File: src/rtl/cache_tag_controller_if.sv
// Request/response, policy and block-fill signals of the tag-lookup stage.
// Directions in the signal names are as seen from the tag controller.
interface cache_tag_controller_if #(
   parameter int unsigned BW_ACCESS_ADDR     = 16,
   parameter int unsigned BW_CAPACITY_BLOCKS = 3
);
   logic                          req_i;
   logic [BW_ACCESS_ADDR-1:0]     req_addr_i;
   logic                          ready_o;
   logic                          policy_miss_o;
   logic                          policy_hit_o;
   logic [BW_ACCESS_ADDR-1:0]     policy_access_addr_o;
   logic [BW_CAPACITY_BLOCKS-1:0] policy_cache_addr_o;
   logic                          policy_done_i;
   logic [BW_CAPACITY_BLOCKS-1:0] policy_addr_i;
   logic                          fill_req_o;
   logic [BW_ACCESS_ADDR-1:0]     fill_mem_addr_o;
   logic [BW_CAPACITY_BLOCKS-1:0] fill_cache_addr_o;
   logic                          fill_done_i;
   logic                          resp_valid_o;
   logic                          resp_hit_o;
   logic [BW_CAPACITY_BLOCKS-1:0] resp_cache_addr_o;

   modport slave (
      input  req_i, req_addr_i, policy_done_i, policy_addr_i, fill_done_i,
      output ready_o, policy_miss_o, policy_hit_o, policy_access_addr_o, policy_cache_addr_o,
             fill_req_o, fill_mem_addr_o, fill_cache_addr_o,
             resp_valid_o, resp_hit_o, resp_cache_addr_o
   );

   modport master (
      output req_i, req_addr_i, policy_done_i, policy_addr_i, fill_done_i,
      input  ready_o, policy_miss_o, policy_hit_o, policy_access_addr_o, policy_cache_addr_o,
             fill_req_o, fill_mem_addr_o, fill_cache_addr_o,
             resp_valid_o, resp_hit_o, resp_cache_addr_o
   );
endinterface

File: src/rtl/cache_tag_controller.sv
// Tag lookup and miss sequencing in front of the replacement-policy controller:
// hit/miss detection, victim capture, block-fill handshake and tag rewrite.
module cache_tag_controller #(
   parameter int unsigned BW_ACCESS_ADDR    = 16,
   parameter int unsigned N_CAPACITY_BLOCKS = 8,
   parameter int unsigned N_WORDS_PER_BLOCK = 4,
   parameter int unsigned ASSOCIATIVITY     = 2
) (
   input  logic                   clock_i,
   input  logic                   resetn_i,
   cache_tag_controller_if.slave  bus
);
   localparam int unsigned N_SETS   = N_CAPACITY_BLOCKS / ASSOCIATIVITY;
   localparam int unsigned BW_WORDS = $clog2(N_WORDS_PER_BLOCK);
   localparam int unsigned BW_SET   = $clog2(N_SETS);
   localparam int unsigned BW_WAY   = $clog2(ASSOCIATIVITY);
   localparam int unsigned BW_CAP   = $clog2(N_CAPACITY_BLOCKS);
   localparam int unsigned BW_TAG   = BW_ACCESS_ADDR - BW_WORDS - BW_SET;
   // Zero-width fields are carried as one constant-zero bit.
   localparam int unsigned SET_W    = (BW_SET > 0) ? BW_SET : 1;
   localparam int unsigned WAY_W    = (BW_WAY > 0) ? BW_WAY : 1;
   localparam logic [BW_ACCESS_ADDR-1:0] WORD_MASK = BW_ACCESS_ADDR'(N_WORDS_PER_BLOCK - 1);

   typedef enum logic [2:0] {
      StIdle, StLookup, StMissPulse, StMissSample, StFill, StRespond
   } state_e;

   state_e                    state_q, state_d;
   logic [BW_ACCESS_ADDR-1:0] req_addr_q;
   logic                      hit_q;
   logic [WAY_W-1:0]          hit_way_q;
   logic [BW_CAP-1:0]         victim_q;
   logic [N_CAPACITY_BLOCKS-1:0] valid_q;
   logic [BW_TAG-1:0]         tag_q [N_CAPACITY_BLOCKS];

   logic [SET_W-1:0]  req_set;
   logic [BW_TAG-1:0] req_tag;
   logic              lookup_hit;
   logic [WAY_W-1:0]  lookup_way;
   logic [WAY_W-1:0]  victim_way;
   logic [BW_CAP-1:0] fill_idx;
   logic [BW_CAP-1:0] hit_blk;
   logic              fill_wr;

   function automatic logic [BW_CAP-1:0] blk_addr(input logic [WAY_W-1:0] way,
                                                  input logic [SET_W-1:0] set);
      logic [BW_CAP-1:0] b;
      b = BW_CAP'(way) << BW_SET;
      if (BW_SET > 0) b = b | BW_CAP'(set);
      return b;
   endfunction

   assign req_set    = (BW_SET > 0) ? SET_W'(req_addr_q >> BW_WORDS) : '0;
   assign req_tag    = BW_TAG'(req_addr_q >> (BW_WORDS + BW_SET));
   assign victim_way = WAY_W'(victim_q >> BW_SET);
   // The victim's set bits are trusted to match the request; the request set is used.
   assign fill_idx   = blk_addr(victim_way, req_set);
   assign hit_blk    = blk_addr(hit_way_q, req_set);
   assign fill_wr    = (state_q == StFill) && bus.fill_done_i;

   // Ascending scan taking only the first match, so the lowest way wins.
   always_comb begin
      lookup_hit = 1'b0;
      lookup_way = '0;
      for (int unsigned w = 0; w < ASSOCIATIVITY; w++) begin
         if (!lookup_hit && valid_q[blk_addr(WAY_W'(w), req_set)] &&
             tag_q[blk_addr(WAY_W'(w), req_set)] == req_tag) begin
            lookup_hit = 1'b1;
            lookup_way = WAY_W'(w);
         end
      end
   end

   always_comb begin
      state_d          = state_q;
      bus.ready_o       = 1'b0;
      bus.policy_miss_o = 1'b0;
      bus.policy_hit_o  = 1'b0;
      bus.fill_req_o    = 1'b0;
      bus.resp_valid_o  = 1'b0;
      bus.resp_hit_o    = 1'b0;
      unique case (state_q)
         StIdle: begin
            bus.ready_o = 1'b1;
            if (bus.req_i) state_d = StLookup;
         end
         StLookup:    state_d = lookup_hit ? StRespond : StMissPulse;
         StMissPulse: begin
            bus.policy_miss_o = 1'b1;
            state_d           = StMissSample;
         end
         StMissSample: if (bus.policy_done_i) state_d = StFill;
         StFill: begin
            bus.fill_req_o = 1'b1;
            if (bus.fill_done_i) state_d = StRespond;
         end
         StRespond: begin
            bus.resp_valid_o = 1'b1;
            bus.resp_hit_o   = hit_q;
            bus.policy_hit_o = hit_q;
            state_d          = StIdle;
         end
         default: state_d = StIdle;
      endcase
      // Strobes fall as soon as reset is asserted, ahead of the state register.
      if (!resetn_i) begin
         bus.ready_o       = 1'b0;
         bus.policy_miss_o = 1'b0;
         bus.policy_hit_o  = 1'b0;
         bus.fill_req_o    = 1'b0;
         bus.resp_valid_o  = 1'b0;
         bus.resp_hit_o    = 1'b0;
      end
   end

   assign bus.policy_access_addr_o = req_addr_q;
   assign bus.policy_cache_addr_o  = hit_blk;
   assign bus.fill_mem_addr_o      = req_addr_q & ~WORD_MASK;
   assign bus.fill_cache_addr_o    = victim_q;
   assign bus.resp_cache_addr_o    = hit_q ? hit_blk : victim_q;

   always_ff @(posedge clock_i) begin
      if (!resetn_i) begin
         state_q    <= StIdle;
         req_addr_q <= '0;
         hit_q      <= 1'b0;
         hit_way_q  <= '0;
         victim_q   <= '0;
         valid_q    <= '0;
      end else begin
         state_q <= state_d;
         if (state_q == StIdle && bus.req_i) req_addr_q <= bus.req_addr_i;
         if (state_q == StLookup) begin
            hit_q     <= lookup_hit;
            hit_way_q <= lookup_way;
         end
         if (state_q == StMissSample && bus.policy_done_i) victim_q <= bus.policy_addr_i;
         if (fill_wr) valid_q[fill_idx] <= 1'b1;
      end
   end

   // Tag contents are meaningless until the valid bit is set, so no reset.
   always_ff @(posedge clock_i) begin
      if (fill_wr) tag_q[fill_idx] <= req_tag;
   end
endmodule

File: src/flat_wrapper.sv
// flat-port wrapper written by rule: the top's interface ports become plain ports
module cache_tag_controller_flat 
#(
   parameter int unsigned BW_ACCESS_ADDR    = 16,
   parameter int unsigned N_CAPACITY_BLOCKS = 8,
   parameter int unsigned N_WORDS_PER_BLOCK = 4,
   parameter int unsigned ASSOCIATIVITY     = 2
)
  (clock_i, resetn_i, bus_req_i, bus_req_addr_i, bus_policy_done_i, bus_policy_addr_i, bus_fill_done_i, bus_ready_o, bus_policy_miss_o, bus_policy_hit_o, bus_policy_access_addr_o, bus_policy_cache_addr_o, bus_fill_req_o, bus_fill_mem_addr_o, bus_fill_cache_addr_o, bus_resp_valid_o, bus_resp_hit_o, bus_resp_cache_addr_o);
  cache_tag_controller_if #(.BW_ACCESS_ADDR(BW_ACCESS_ADDR), .BW_CAPACITY_BLOCKS(3)) bus_i ();
  input  logic clock_i;
  input  logic resetn_i;
  input wire logic [$bits(bus_i.req_i)-1:0] bus_req_i;
  input wire logic [$bits(bus_i.req_addr_i)-1:0] bus_req_addr_i;
  input wire logic [$bits(bus_i.policy_done_i)-1:0] bus_policy_done_i;
  input wire logic [$bits(bus_i.policy_addr_i)-1:0] bus_policy_addr_i;
  input wire logic [$bits(bus_i.fill_done_i)-1:0] bus_fill_done_i;
  output wire logic [$bits(bus_i.ready_o)-1:0] bus_ready_o;
  output wire logic [$bits(bus_i.policy_miss_o)-1:0] bus_policy_miss_o;
  output wire logic [$bits(bus_i.policy_hit_o)-1:0] bus_policy_hit_o;
  output wire logic [$bits(bus_i.policy_access_addr_o)-1:0] bus_policy_access_addr_o;
  output wire logic [$bits(bus_i.policy_cache_addr_o)-1:0] bus_policy_cache_addr_o;
  output wire logic [$bits(bus_i.fill_req_o)-1:0] bus_fill_req_o;
  output wire logic [$bits(bus_i.fill_mem_addr_o)-1:0] bus_fill_mem_addr_o;
  output wire logic [$bits(bus_i.fill_cache_addr_o)-1:0] bus_fill_cache_addr_o;
  output wire logic [$bits(bus_i.resp_valid_o)-1:0] bus_resp_valid_o;
  output wire logic [$bits(bus_i.resp_hit_o)-1:0] bus_resp_hit_o;
  output wire logic [$bits(bus_i.resp_cache_addr_o)-1:0] bus_resp_cache_addr_o;
  assign bus_i.req_i = bus_req_i;
  assign bus_i.req_addr_i = bus_req_addr_i;
  assign bus_i.policy_done_i = bus_policy_done_i;
  assign bus_i.policy_addr_i = bus_policy_addr_i;
  assign bus_i.fill_done_i = bus_fill_done_i;
  assign bus_ready_o = bus_i.ready_o;
  assign bus_policy_miss_o = bus_i.policy_miss_o;
  assign bus_policy_hit_o = bus_i.policy_hit_o;
  assign bus_policy_access_addr_o = bus_i.policy_access_addr_o;
  assign bus_policy_cache_addr_o = bus_i.policy_cache_addr_o;
  assign bus_fill_req_o = bus_i.fill_req_o;
  assign bus_fill_mem_addr_o = bus_i.fill_mem_addr_o;
  assign bus_fill_cache_addr_o = bus_i.fill_cache_addr_o;
  assign bus_resp_valid_o = bus_i.resp_valid_o;
  assign bus_resp_hit_o = bus_i.resp_hit_o;
  assign bus_resp_cache_addr_o = bus_i.resp_cache_addr_o;
  cache_tag_controller #(.BW_ACCESS_ADDR(BW_ACCESS_ADDR), .N_CAPACITY_BLOCKS(N_CAPACITY_BLOCKS), .N_WORDS_PER_BLOCK(N_WORDS_PER_BLOCK), .ASSOCIATIVITY(ASSOCIATIVITY)) u_core (.clock_i(clock_i), .resetn_i(resetn_i), .bus(bus_i));
endmodule
File: config.mk
export PLATFORM = asap7
export DESIGN_NAME = cache_tag_controller_flat
export DESIGN_NICKNAME = d
export VERILOG_FILES = /design/src/rtl/cache_tag_controller_if.sv /design/src/rtl/cache_tag_controller.sv /design/src/flat_wrapper.sv
export SDC_FILE = /design/constraint.sdc
export NUM_CORES = 1
export LEC_CHECK = 0
export ABC_CLOCK_PERIOD_IN_PS = 345
export BUFFER_PORTS_ARGS = -buffer_cell BUFx2_ASAP7_75t_R
export CAP_MARGIN = 5
export CORE_MARGIN = 2
export CORE_UTILIZATION = 40
export CORNER = TC
export CTS_CLUSTER_SIZE = 24
export DETAILED_ROUTE_END_ITERATION = 8
export SLEW_MARGIN = 20
export SYNTH_ARGS = -nofsm -noshare
export SYNTH_HDL_FRONTEND = slang
export SYNTH_SLANG_ARGS = --single-unit
export TNS_END_PERCENT = 50
File: constraint.sdc
# times in ps, capacitances in fF
create_clock -name clock_i -period 345 [get_ports clock_i]
set_clock_uncertainty 15 [all_clocks]
set_input_delay 69 -clock clock_i [delete_from_list [all_inputs] [get_ports clock_i]]
set_output_delay 69 -clock clock_i [all_outputs]
set_load 10 [all_outputs]
Yosys cells after proc, flatten, opt, wreduce, memory -nomap -nowiden
Memory sizes are Yosys's and may differ from the RTL's. A register that Yosys moved wholly into a read port is not among the register bits.
Cells that the tools add are included.
{"block": "word_totals", "reg_bits": 32, "mem_bits_rw": 96, "in_bits": 24, "out_inout_bits": 47, "wordCells": 65, "memories": 1}
{"memory": "u_core.tag_q", "depth": 8, "word_bits": 12, "read_ports": 2, "rd_clocked_by_memory_dff": 2, "write_ports": 1, "line": "cache_tag_controller.sv:34", "text": "logic [BW_TAG-1:0] tag_q [N_CAPACITY_BLOCKS];"}
{"block": "op_classes", "order_cmp": 4, "eq_ne": 10, "mux": 31, "n_bitwise": 3, "reduce_logical": 10}
{"op": "3-bit 2-to-1 mux", "n": 9}
{"op": "12-bit == test", "n": 2}
{"op": "1-bit 2-to-1 mux", "n": 18}
{"op": "3-bit case mux with 5 select lines", "n": 1}
{"op": "3-bit by 4-bit less-than comparator with 1-bit output, second input constant", "n": 2}
{"op": "8-bit OR", "n": 1}
{"op": "1-bit logical AND", "n": 7}
{"op": "3-bit by 2-bit == test with 1-bit output, second input constant", "n": 2}
{"op": "3-bit == test, second input constant", "n": 2}
{"op": "2-bit inequality test, second input constant", "n": 3}
{"op": "3-bit by 2-bit OR with 3-bit output", "n": 2}
{"op": "1-bit binary-select mux with 2-bit select", "n": 2}
{"op": "2-bit by 4-bit less-than comparator with 1-bit output, second input constant", "n": 1}
{"op": "1-bit demux with 3-bit select", "n": 1}
{"op": "3-bit by 1-bit == test with 1-bit output, second input constant", "n": 1}
{"op": "3-bit by 1-bit >= comparator with 1-bit output, second input constant", "n": 1}
{"op": "3-bit logical NOT", "n": 1}
{"op": "3-bit AND reduction", "n": 1}
{"op": "1-bit logical NOT", "n": 1}

Longest topological paths before layout
Gate-level depths: netlist of the first run.
{"block": "logic_depth", "word_depth": 10, "ltp_mapped": 11, "mapped_depth_nobuf": 8}

Least setup slack after synthesis of the first run
OpenSTA, ideal clock, no wires.
{"block": "synth_path", "path_kind": "register to register", "start": "reg u_core.req_addr_q[2] (netlist: u_core.bus.policy_access_addr_o[2])", "end": "reg u_core.state_q[0]", "setup_time_ps": 19.9, "arrival_time_ps": 343.2, "required_time_ps": 310.1, "path_slack_ps": -33.2, "path_stages_with_launch": 9, "n_path_buf": 0, "synth_period_minus_slack_ps": 378.2, "cell_sequence": "DFFHQNx1 > INVx1 > OA211x2 > AO21x1 > AND5x1 > AND4x2 > AND3x4 > OA211x2 > OA31x2"}
{"block": "synth_via", "elab_chain_len": 10, "word_cells_on_any_way": 12, "cone_classes": "mux: 8; reduce/logical: 4"}
{"element": "start: declaration", "line": "cache_tag_controller.sv:29", "text": "logic [BW_ACCESS_ADDR-1:0] req_addr_q;"}
{"element": "start signal: assignment", "line": "cache_tag_controller.sv:132", "text": "if (state_q == StIdle && bus.req_i) req_addr_q <= bus.req_addr_i;"}
{"element": "1-bit binary-select mux with 2-bit select", "line": "cache_tag_controller.sv:66", "text": "if (!lookup_hit && valid_q[blk_addr(WAY_W'(w), req_set)] &&"}
{"element": "1-bit 2-to-1 mux (implied by the code)", "line": "cache_tag_controller.sv:66"}
{"element": "1-bit logical AND", "line": "cache_tag_controller.sv:66"}
{"element": "1-bit 2-to-1 mux", "line": "cache_tag_controller.sv:66"}
{"element": "1-bit logical NOT", "line": "cache_tag_controller.sv:66"}
{"element": "1-bit logical AND (2 in series)", "line": "cache_tag_controller.sv:66"}
{"element": "1-bit 2-to-1 mux (*)", "line": "cache_tag_controller.sv:66"}
{"element": "3-bit 2-to-1 mux (*)", "line": "cache_tag_controller.sv:87", "text": "StLookup: state_d = lookup_hit ? StRespond : StMissPulse;"}
{"element": "3-bit case mux with 5 select lines (*)", "line": "cache_tag_controller.sv:82", "text": "unique case (state_q)"}
{"element": "end signal: assignment", "line": "cache_tag_controller.sv:124", "text": "state_q <= StIdle;"}
{"element": "end signal: assignment", "line": "cache_tag_controller.sv:131", "text": "state_q <= state_d;"}
{"element": "end: declaration", "line": "cache_tag_controller.sv:28", "text": "state_e state_q, state_d;"}
Every way passes the cells marked *; elsewhere a longest branch is shown, timed or not. The select of a mux whose other input is x is not followed.
A chain may end at the register's enable or synchronous reset.

==> impl_metrics.ini, run 1 <==
[clock_network]
ctsRootBufferMaster = BUFx4
cts_sinks = 130
clockBufferDepth = 2
cts_tree = built
clock_latency_ps = 83
h-tree-depth = 4
numCtsBuffers = 17
path_clk_slew_ps = 14

[global_routing]
grt_pass1_vias = 6303
gr-total-overflow = 0
track_usage = 0.0726
grt_max_degree = 26
grt_pass1_wl_mm = 3.48

[power]
clkPwrFrac = 0.274
p_leak_nw = 106
swShare = 0.321
p_seq_frac = 0.359
switching_power_mw = 0.543
combPwrFrac = 0.367
intPower_mw = 1.15
vdd_drop_max_v = 0.00518
cellPowerDensity_mw_per_mm2 = 15300

[layout]
syn2layout_area_growth_pct = 16.4
num-fill-cells = 1191
fin_nets = 856
layout-drive-gt1-share = 0.478
diodes = 0
final_util = 0.477
design_area_sq_um = 111

[worst_setup_path]
required_ps = 399
cp-end-kind = flip-flop
critPathMaxFanout = 6
rr_endpoint = u_core.state_q[0]$_SDFFE_PN0P_
crit_end = u_core.state_q[0]$_SDFFE_PN0P_
r2r_setup_slack_ps = -36
critPathKind = flip-flop to flip-flop
r2r_cells = 10
arrival_ps = 435
start_kind = flip-flop

[synthesis]
ys_warn_count = 1
ys_seq_area_frac = 0.399
synth_most_common_cell = NAND2x1
synth_compound_area_frac = 0.265
yosys.area_share.simple = 0.217
synth_top_area_frac = 0.399
syn-cell-area_sq_um = 94.9
syn_area_per_cell_sq_um = 0.127
synthTopCellsByCount = NAND2x1, DFFHQNx1, OA21x2
synth.area.top_cells = DFFHQNx1, NAND2x1, OA21x2
synth_seq_cells = 130
synth-xor-area-share = 0.0203
yosys.area.top_type = DFFHQNx1
synth-async-reset-ratio = 0
synthAdderAreaFrac = 0
synth_flop_cell = DFFHQNx1
synth_comb_area_leader = compound AO/OA/AOI/OAI gates
synthCells = 748
yosysUniqueCellTypes = 34

[placed_design]
gp_congestion = 0.569
post-place-ws_ps = -36.2
placed_cell_area_sq_um = 102
dpl.hpwl_mm = 1.63
port_buffers = 68

[floorplan]
die_w_um = 19.4
dieArea_sq_um = 377
start_util = 0.409
fp.dieH_um = 19.4
fp-row-count = 56
design.core.area_sq_um = 232
io_pins = 71

[routing]
wl_mm = 2.29
routedWlPerCell_um = 2.40
vias_per_cell = 7.15
vias = 6812
ant_nets = 0
drc = 0
drtIter0Drc = 155
drtPass1Iterations = 4

[flow_run]
maxCapViolations = 0

[sta]
worst_pin_slew_ps = 131
period_share = 1.10
setup_viol = 7
min_period_ps = 381
worst_slack_ps = -35.5
max-slew-margin-rel = 0.592
fmax_ghz = 2.63
rsz0062_at_grt = true
slew_viol_final = 0
hold_viol_final = 0

[status]
violations = setup timing
status = finished, violations left

[worst_hold_path]
hold_class = input pin to flip-flop
[what timing repair did]
item | 4_1_cts | 5_1_grt
resized for setup | 35 | 12
gates cloned | 5 | 0
hold buffers | 0 | 11
setup buffers | 7 | 2
endpoints found under the hold margin | 0 | 11
pin swaps | 4 | 5
endpoints found under the setup margin | 20 | 27
[per-stage QoR]
stage                     setup TNS, ps  total power [mW]  cells  hold slack [ps]
final                              -172              1.69    953             4.17
after global routing               -272              1.74    953            0.242
after CTS                          -169              1.69    940            0.320
after detailed placement           -128              1.21    900             38.9
after global placement             -122              1.21    900             38.8
after floorplan                   -20.5              1.12    749             36.6
[worst min path at each step]
stage	from	to	slack, ps	cells past startpoint
after global placement	u_core.valid_q[2]$_SDFFE_PN0P_	u_core.valid_q[2]$_SDFFE_PN0P_	39	1
after floorplan	u_core.valid_q[2]$_SDFFE_PN0P_	u_core.valid_q[2]$_SDFFE_PN0P_	37	1
final	bus_req_addr_i[0]	u_core.bus.policy_access_addr_o[0]$_SDFFE_PN0P_	4	2
after global routing	bus_req_addr_i[0]	u_core.bus.policy_access_addr_o[0]$_SDFFE_PN0P_	0.2	2
after CTS	bus_req_addr_i[12]	u_core.bus.policy_access_addr_o[12]$_SDFFE_PN0P_	0.3	2
after detailed placement	u_core.valid_q[2]$_SDFFE_PN0P_	u_core.valid_q[2]$_SDFFE_PN0P_	39	1
[flip-flops by register name (all words and copies together) (netlist names), named ones only]
register / flops
u_core.bus.fill_cache_addr_o: 3
u_core.bus.policy_access_addr_o: 16
u_core.hit_q: 1
u_core.hit_way_q: 1
u_core.state_q: 3
u_core.tag_q: 96
u_core.valid_q: 8
[layout make-up]
type | count | area [sq um] | share of cell area
multi-input combinational | 475 | 47.8 | 0.433
sequential | 130 | 38.0 | 0.344
timing repair buffer | 147 | 13.6 | 0.123
clock buffer | 26 | 4.91 | 0.0445
tap | 112 | 3.27 | 0.0296
inverter | 59 | 2.71 | 0.0245
clock inverter | 2 | 0.146 | 0.00132
tie | 2 | 0.0875 | 0.000792
[per-layer routing]
layer	vias up	routed length (um)	track usage
M1	2641	-	-
M3	387	1160	0.155
M6	0	0	0
M7	-	0	0
M5	0	86	0.0219
M2	3709	884	0.153
M4	75	163	0.0209
[critical path, cell delays in order (launching register included)]
cell	delay [ps]
DFFHQNx2	64
BUFx6f	29
BUFx4	34
AND2x2	23
AOI21x1	13
AO21x1	22
XNOR2x2	27
AND4x1	35
AND4x2	44
OA211x2	32
OA31x2	25
[power groups by stage]
stage               sequential (mW)  combinational, mW  clock, mW
detailed placement            0.620              0.587          0
global route                  0.612              0.643      0.480
finish                        0.608              0.621      0.464
floorplan                     0.606              0.512          0
global placement              0.621              0.584          0
CTS                           0.608              0.613      0.465
[kinds of logic (layout without fill, tap and decap cells)]
kind of cell / Yosys count / in the layout
compound gates: 235 / 235
xor+xnor: 12 / 12
buf+inv: 142 / 234
flops: 130 / 130
other cells: 1 / 2
simple gates: 228 / 228
[layout by cell type (no fill, tap or decap), drive strengths merged]
master  netlist  layout
XNOR2        12      12
OAI22         1       1
AND4          9       9
OA211        54      54
AOI211        2       2
TIELO         1       2
AND5          3       3
OAI21        12      12
AOI21        18      18
BUF          83     173
OA31          1       1
DFFHQN      130     130
NAND3         1       1
NOR2          6       6
OA22          1       1
AO32          1       1
OR2           7       7
NAND2       138     138
AOI22         2       2
AO21         37      37
OR3          25      25
AND2         25      25
AND3         12      12
OA21        106     106
INV          59      61
OR4           2       2
Power figures use the tool's default switching activity.
==> inputs of run 2 (changes only) <==
--- a/config.mk
+++ b/config.mk
@@ -13,6 +13,7 @@
 export CORNER = TC
 export CTS_CLUSTER_SIZE = 24
 export DETAILED_ROUTE_END_ITERATION = 8
+export PLACE_DENSITY = 0.68
 export SLEW_MARGIN = 20
 export SYNTH_ARGS = -nofsm -noshare
 export SYNTH_HDL_FRONTEND = slang
==> run 2 against run 1 <==
Net effect:
- the flow still finishes with violations (setup timing)
- register-to-register slack barely moved
- die area unchanged
- sequential share of layout area down 0.67 points
- first-iteration DRC count is 20% lower
- fmax about the same
- highest routed layer unchanged
==> impl_metrics.ini, run 2 (same netlist as run 1, synthesis figures left out) <==
[layout]
final_util = 0.486
final_common_cell = NAND2x1
final_cells = 972
design_area_sq_um = 113
seq_area_sq_um = 38.0
syn2layout_area_growth_pct = 18.7
diodes = 0
largest-register = u_core.tag_q
multi_input_area_sq_um = 48.0
num-fill-cells = 1154
final_cell_mix = NAND2x1, DFFHQNx1, OA21x2
largest_register_ffs = 96
fin_nets = 871
layout-drive-gt1-share = 0.491

[clock_network]
ctsRootBufferMaster = BUFx4
cts_sinks = 130
cts_tree = built
numCtsBuffers = 17
clock_latency_ps = 85
h-tree-depth = 4
path_clk_slew_ps = 15
clockBufferDepth = 2

[global_routing]
grt-busiest-layer = M2
track_usage = 0.0670
grt_util_m3 = 0.137
m4_usage = 0.0191
grt_max_degree = 29
gr-total-overflow = 0
m2_usage = 0.148
grt_pass1_vias = 6079
grt_pass1_wl_mm = 3.24

[sta]
slew_viol_final = 0
setup_viol = 8
min_period_ps = 381
rsz0062_at_grt = true
worst_slack_ps = -35.8
max-slew-margin-rel = 0.585
hold_viol_final = 0
period_share = 1.10
tns_ps = -153
whs_ps = 6.28
fmax_ghz = 2.63
worst_pin_slew_ps = 133

[status]
status = finished, violations left
violations = setup timing

[floorplan]
dieArea_sq_um = 377
io_pins = 71
fp-row-count = 56
start_util = 0.409
die_w_um = 19.4
design.core.area_sq_um = 232
fp.dieH_um = 19.4

[placed_design]
gp_congestion = 0.565
dpl.hpwl_mm = 1.51
dp.cells = 903
port_buffers = 68
post-place-ws_ps = -36.9
placed_cell_area_sq_um = 102

[worst_setup_path]
critPathMaxFanout = 5
arrival_ps = 435
start_kind = flip-flop
critPathKind = flip-flop to flip-flop
r2r_cells = 10
required_ps = 400
r2r_setup_slack_ps = -36
rr_endpoint = u_core.state_q[0]$_SDFFE_PN0P_
cp-end-kind = flip-flop

[routing]
routedWlPerCell_um = 2.19
vias = 6828
ant_nets = 0
wl_mm = 2.13
wl_m2_um = 832
wl_m4_um = 170
drtIter0Drc = 124
vias_per_cell = 7.02
drtPass1Iterations = 4
drc = 0
route.m3.wl_mm = 1.05

[worst_hold_path]
hold_path_depth = 2
hp-start = bus_req_addr_i[3]
hold_class = input pin to flip-flop

[power]
p_leak_nw = 109
vdd_drop_max_v = 0.00410
finalPower_mw = 1.72
cellPowerDensity_mw_per_mm2 = 15200

[flow_run]
maxCapViolations = 0
==> run 2: what timing repair did <==
item                                    in CTS  in global routing
endpoints found under the setup margin      22                 27
setup buffers                               10                  8
pin swaps                                    0                  6
cloned                                       2                  0
gates resized for setup                     41                 27
hold buffers                                12                  6
endpoints found under the hold margin       12                  7
==> run 2: worst max-delay path: stages, from the launching register on <==
cell      delay (ps)
DFFHQNx2          65
BUFx6f            26
BUFx6f            19
NAND2x2            7
OA211x2           34
AO21x1            24
XNOR2x2           29
AND5x1            41
AND4x2            44
OA211x2           34
OA31x2            25
==> run 2: worst max-delay path by stage <==
stage                                     end  slack (ps)  depth (start not counted)
2_1_floorplan  u_core.state_q[0]$_SDFFE_PN0P_         -13                         10
3_3_place_gp   u_core.state_q[0]$_SDFFE_PN0P_         -35                          9
3_5_place_dp   u_core.state_q[0]$_SDFFE_PN0P_         -37                          9
4_1_cts        u_core.state_q[0]$_SDFFE_PN0P_         -31                         11
5_1_grt        u_core.state_q[0]$_SDFFE_PN0P_         -42                         10
6_report       u_core.state_q[0]$_SDFFE_PN0P_         -36                         10
==> run 2: final cells by class <==
cell class | count | area share
Multi-Input combinational cell | 475 | 0.425
Tap cell | 112 | 0.0290
Inverter | 59 | 0.0241
Sequential cell | 130 | 0.337
Timing Repair Buffer | 162 | 0.135
Clock buffer | 20 | 0.0383
Clock inverter | 12 | 0.0102
Tie cell | 2 | 0.000776
==> run 2: routing by layer <==
layer | vias up | part of all wire
M1 | 2675 | -
M7 | - | 0
M6 | 0 | 0
M5 | 0 | 0.034
M3 | 350 | 0.49
M2 | 3729 | 0.39
M4 | 74 | 0.080
==> run 2: power breakdown <==
group          total (mW)  switching, mW  internal (mW)
Sequential          0.607         0.0551          0.552
Combinational       0.624          0.309          0.315
Clock               0.487          0.205          0.282
Total                1.72          0.569           1.15
==> inputs of run 3 (changes only) <==
==> constraint.sdc (replaced) <==
# times in ps, capacitances in fF
create_clock -name clock_i -period 345 [get_ports clock_i]
set_clock_uncertainty 15 [all_clocks]
set_input_delay 86.25 -clock clock_i [delete_from_list [all_inputs] [get_ports clock_i]]
set_output_delay 86.25 -clock clock_i [all_outputs]
set_load 10 [all_outputs]
==> run 3 against run 2 <==
Net effect:
- the run still ends with setup timing unresolved
- critical path depth unchanged
- sequential power about the same
- first-iteration DRC count up 1.6%
- largest cell class unchanged
==> impl_metrics.ini, run 3 (same netlist as run 1, synthesis figures left out) <==
[status]
status = finished, violations left
violations = setup timing

[placed_design]
dp.cells = 901
dpl.hpwl_mm = 1.45
gp_congestion = 0.560
port_buffers = 68

[sta]
setup_viol = 13
rsz0062_at_grt = true
worst_pin_slew_ps = 121
period_share = 1.09
max-slew-margin-rel = 0.621
hold_viol_final = 0
fmax_ghz = 2.66
min_period_ps = 376
worst_slack_ps = -31.5
slew_viol_final = 0

[layout]
final_common_cell = NAND2x1
syn2layout_area_growth_pct = 21.1
num-fill-cells = 1103
layout-drive-gt1-share = 0.489
final_util = 0.496
final_cells = 955
diodes = 0
largest_register_ffs = 96
largest-register = u_core.tag_q
fin_nets = 855
final_cell_mix = NAND2x1, DFFHQNx1, OA21x2

[worst_setup_path]
arrival_ps = 430
start_kind = flip-flop
cp-end-kind = flip-flop
required_ps = 398
critPathMaxFanout = 8
r2r_cells = 10
critPathKind = flip-flop to flip-flop

[routing]
vias = 6708
drtPass1Iterations = 3
route.m3.wl_mm = 1.00
drc = 0
wl_m2_um = 852
wl_m4_um = 164
drtIter0Drc = 126
vias_per_cell = 7.02
ant_nets = 0
routedWlPerCell_um = 2.18
dr.max_layer_used = M5
wl_mm = 2.08

[power]
p_leak_nw = 116
swShare = 0.299
p_seq_frac = 0.325
switching_power_mw = 0.560
combPwrFrac = 0.342
clkPwrFrac = 0.333
cellPowerDensity_mw_per_mm2 = 16300
vdd_drop_max_v = 0.00476
intPower_mw = 1.31

[global_routing]
grt_max_degree = 26
grt_pass1_wl_mm = 3.22
gr-total-overflow = 0
grt_pass1_vias = 5993
track_usage = 0.0661

[floorplan]
fp-row-count = 56
dieArea_sq_um = 377
start_util = 0.409
fp.dieH_um = 19.4
io_pins = 71
design.core.area_sq_um = 232
die_w_um = 19.4

[clock_network]
hold_buffers = 0
h-tree-depth = 4
ctsRootBufferMaster = BUFx4
clock_latency_ps = 84
cts_sinks = 130
numCtsBuffers = 17
cts_tree = built
path_clk_slew_ps = 16
clockBufferDepth = 2

[worst_hold_path]
hold_class = input pin to flip-flop
hold_path_depth = 2

[flow_run]
maxCapViolations = 0
run 3: cell count changes in the layout (fill, tap and decap cells not counted), moves of 3 or more:
cell	before	now
INVx2	9	12
INVx1	50	45
BUFx6f	21	33
BUFx2	68	41
BUFx12f	4	7
INVx5	5	1
BUFx3	65	57
BUFx4f	5	10
BUFx24	2	7
run 3: worst paths after layout:
| path | slack [ps] | from | end |
|---|---|---|---|
| worst min-delay path | 17 | bus_req_addr_i[11] | u_core.bus.policy_access_addr_o[11]$_SDFFE_PN0P_ |
| worst min register to register | 39 | u_core.valid_q[2]$_SDFFE_PN0P_ | u_core.valid_q[2]$_SDFFE_PN0P_ |
| worst max register to register | -31 | flip-flop | u_core.state_q[0]$_SDFFE_PN0P_ |
| worst max-delay path | -31 | flip-flop | u_core.state_q[0]$_SDFFE_PN0P_ |
run 3: metrics by stage:
stage	power [mW]	hold slack, ps	cell area, sq um	setup slack [ps]	TNS [ps]
6_report	1.87	16.9	115	-31.5	-195
5_1_grt	1.92	12.3	115	-37.6	-326
4_1_cts	1.86	14.7	114	-30.9	-201
3_5_place_dp	1.20	39.0	102	-41.1	-151
3_3_place_gp	1.20	39.7	102	-38.1	-139
2_1_floorplan	1.12	36.6	95.3	-12.8	-24.0
run 3: power groups by stage:
stage	logic (mW)	clock network (mW)	registers (mW)
detailed placement	0.575	0	0.622
finish	0.639	0.624	0.607
CTS	0.628	0.627	0.608
floorplan	0.512	0	0.606
global placement	0.573	0	0.623
global route	0.665	0.642	0.610
run 3: routing by layer:
metal	vias to the layer above	GRT usage
M1	2642	-
M2	3662	0.155
M3	334	0.130
M4	70	0.0173
M5	0	0.0192
M6	0	0
M7	-	0
run 3: cell type report:
cell class                      instances  area, sq um  share of cell area
Clock buffer                           27         6.82              0.0594
Clock inverter                          4        0.365             0.00317
Inverter                               59         2.83              0.0246
Multi-Input combinational cell        475         48.0               0.417
Sequential cell                       130         38.0               0.331
Tap cell                              112         3.27              0.0284
Tie cell                                2       0.0875            0.000761
Timing Repair Buffer                  146         15.6               0.136
run 3: critical path: stages, from the launching register on:
cell	delay, ps
DFFHQNx2	61
BUFx6f	25
BUFx12f	20
NAND2x2	7
OA211x2	34
AO21x1	24
XNOR2x2	28
AND5x1	41
AND4x2	44
OA211x2	33
OA31x2	25
run 3: what timing repair did:
item                       CTS  global route
pin swaps                    8             7
setup buffers               15             5
gates resized for setup    100            25
hold endpoints to repair     0             0
setup endpoints to repair   36            31
cloned                       5             0
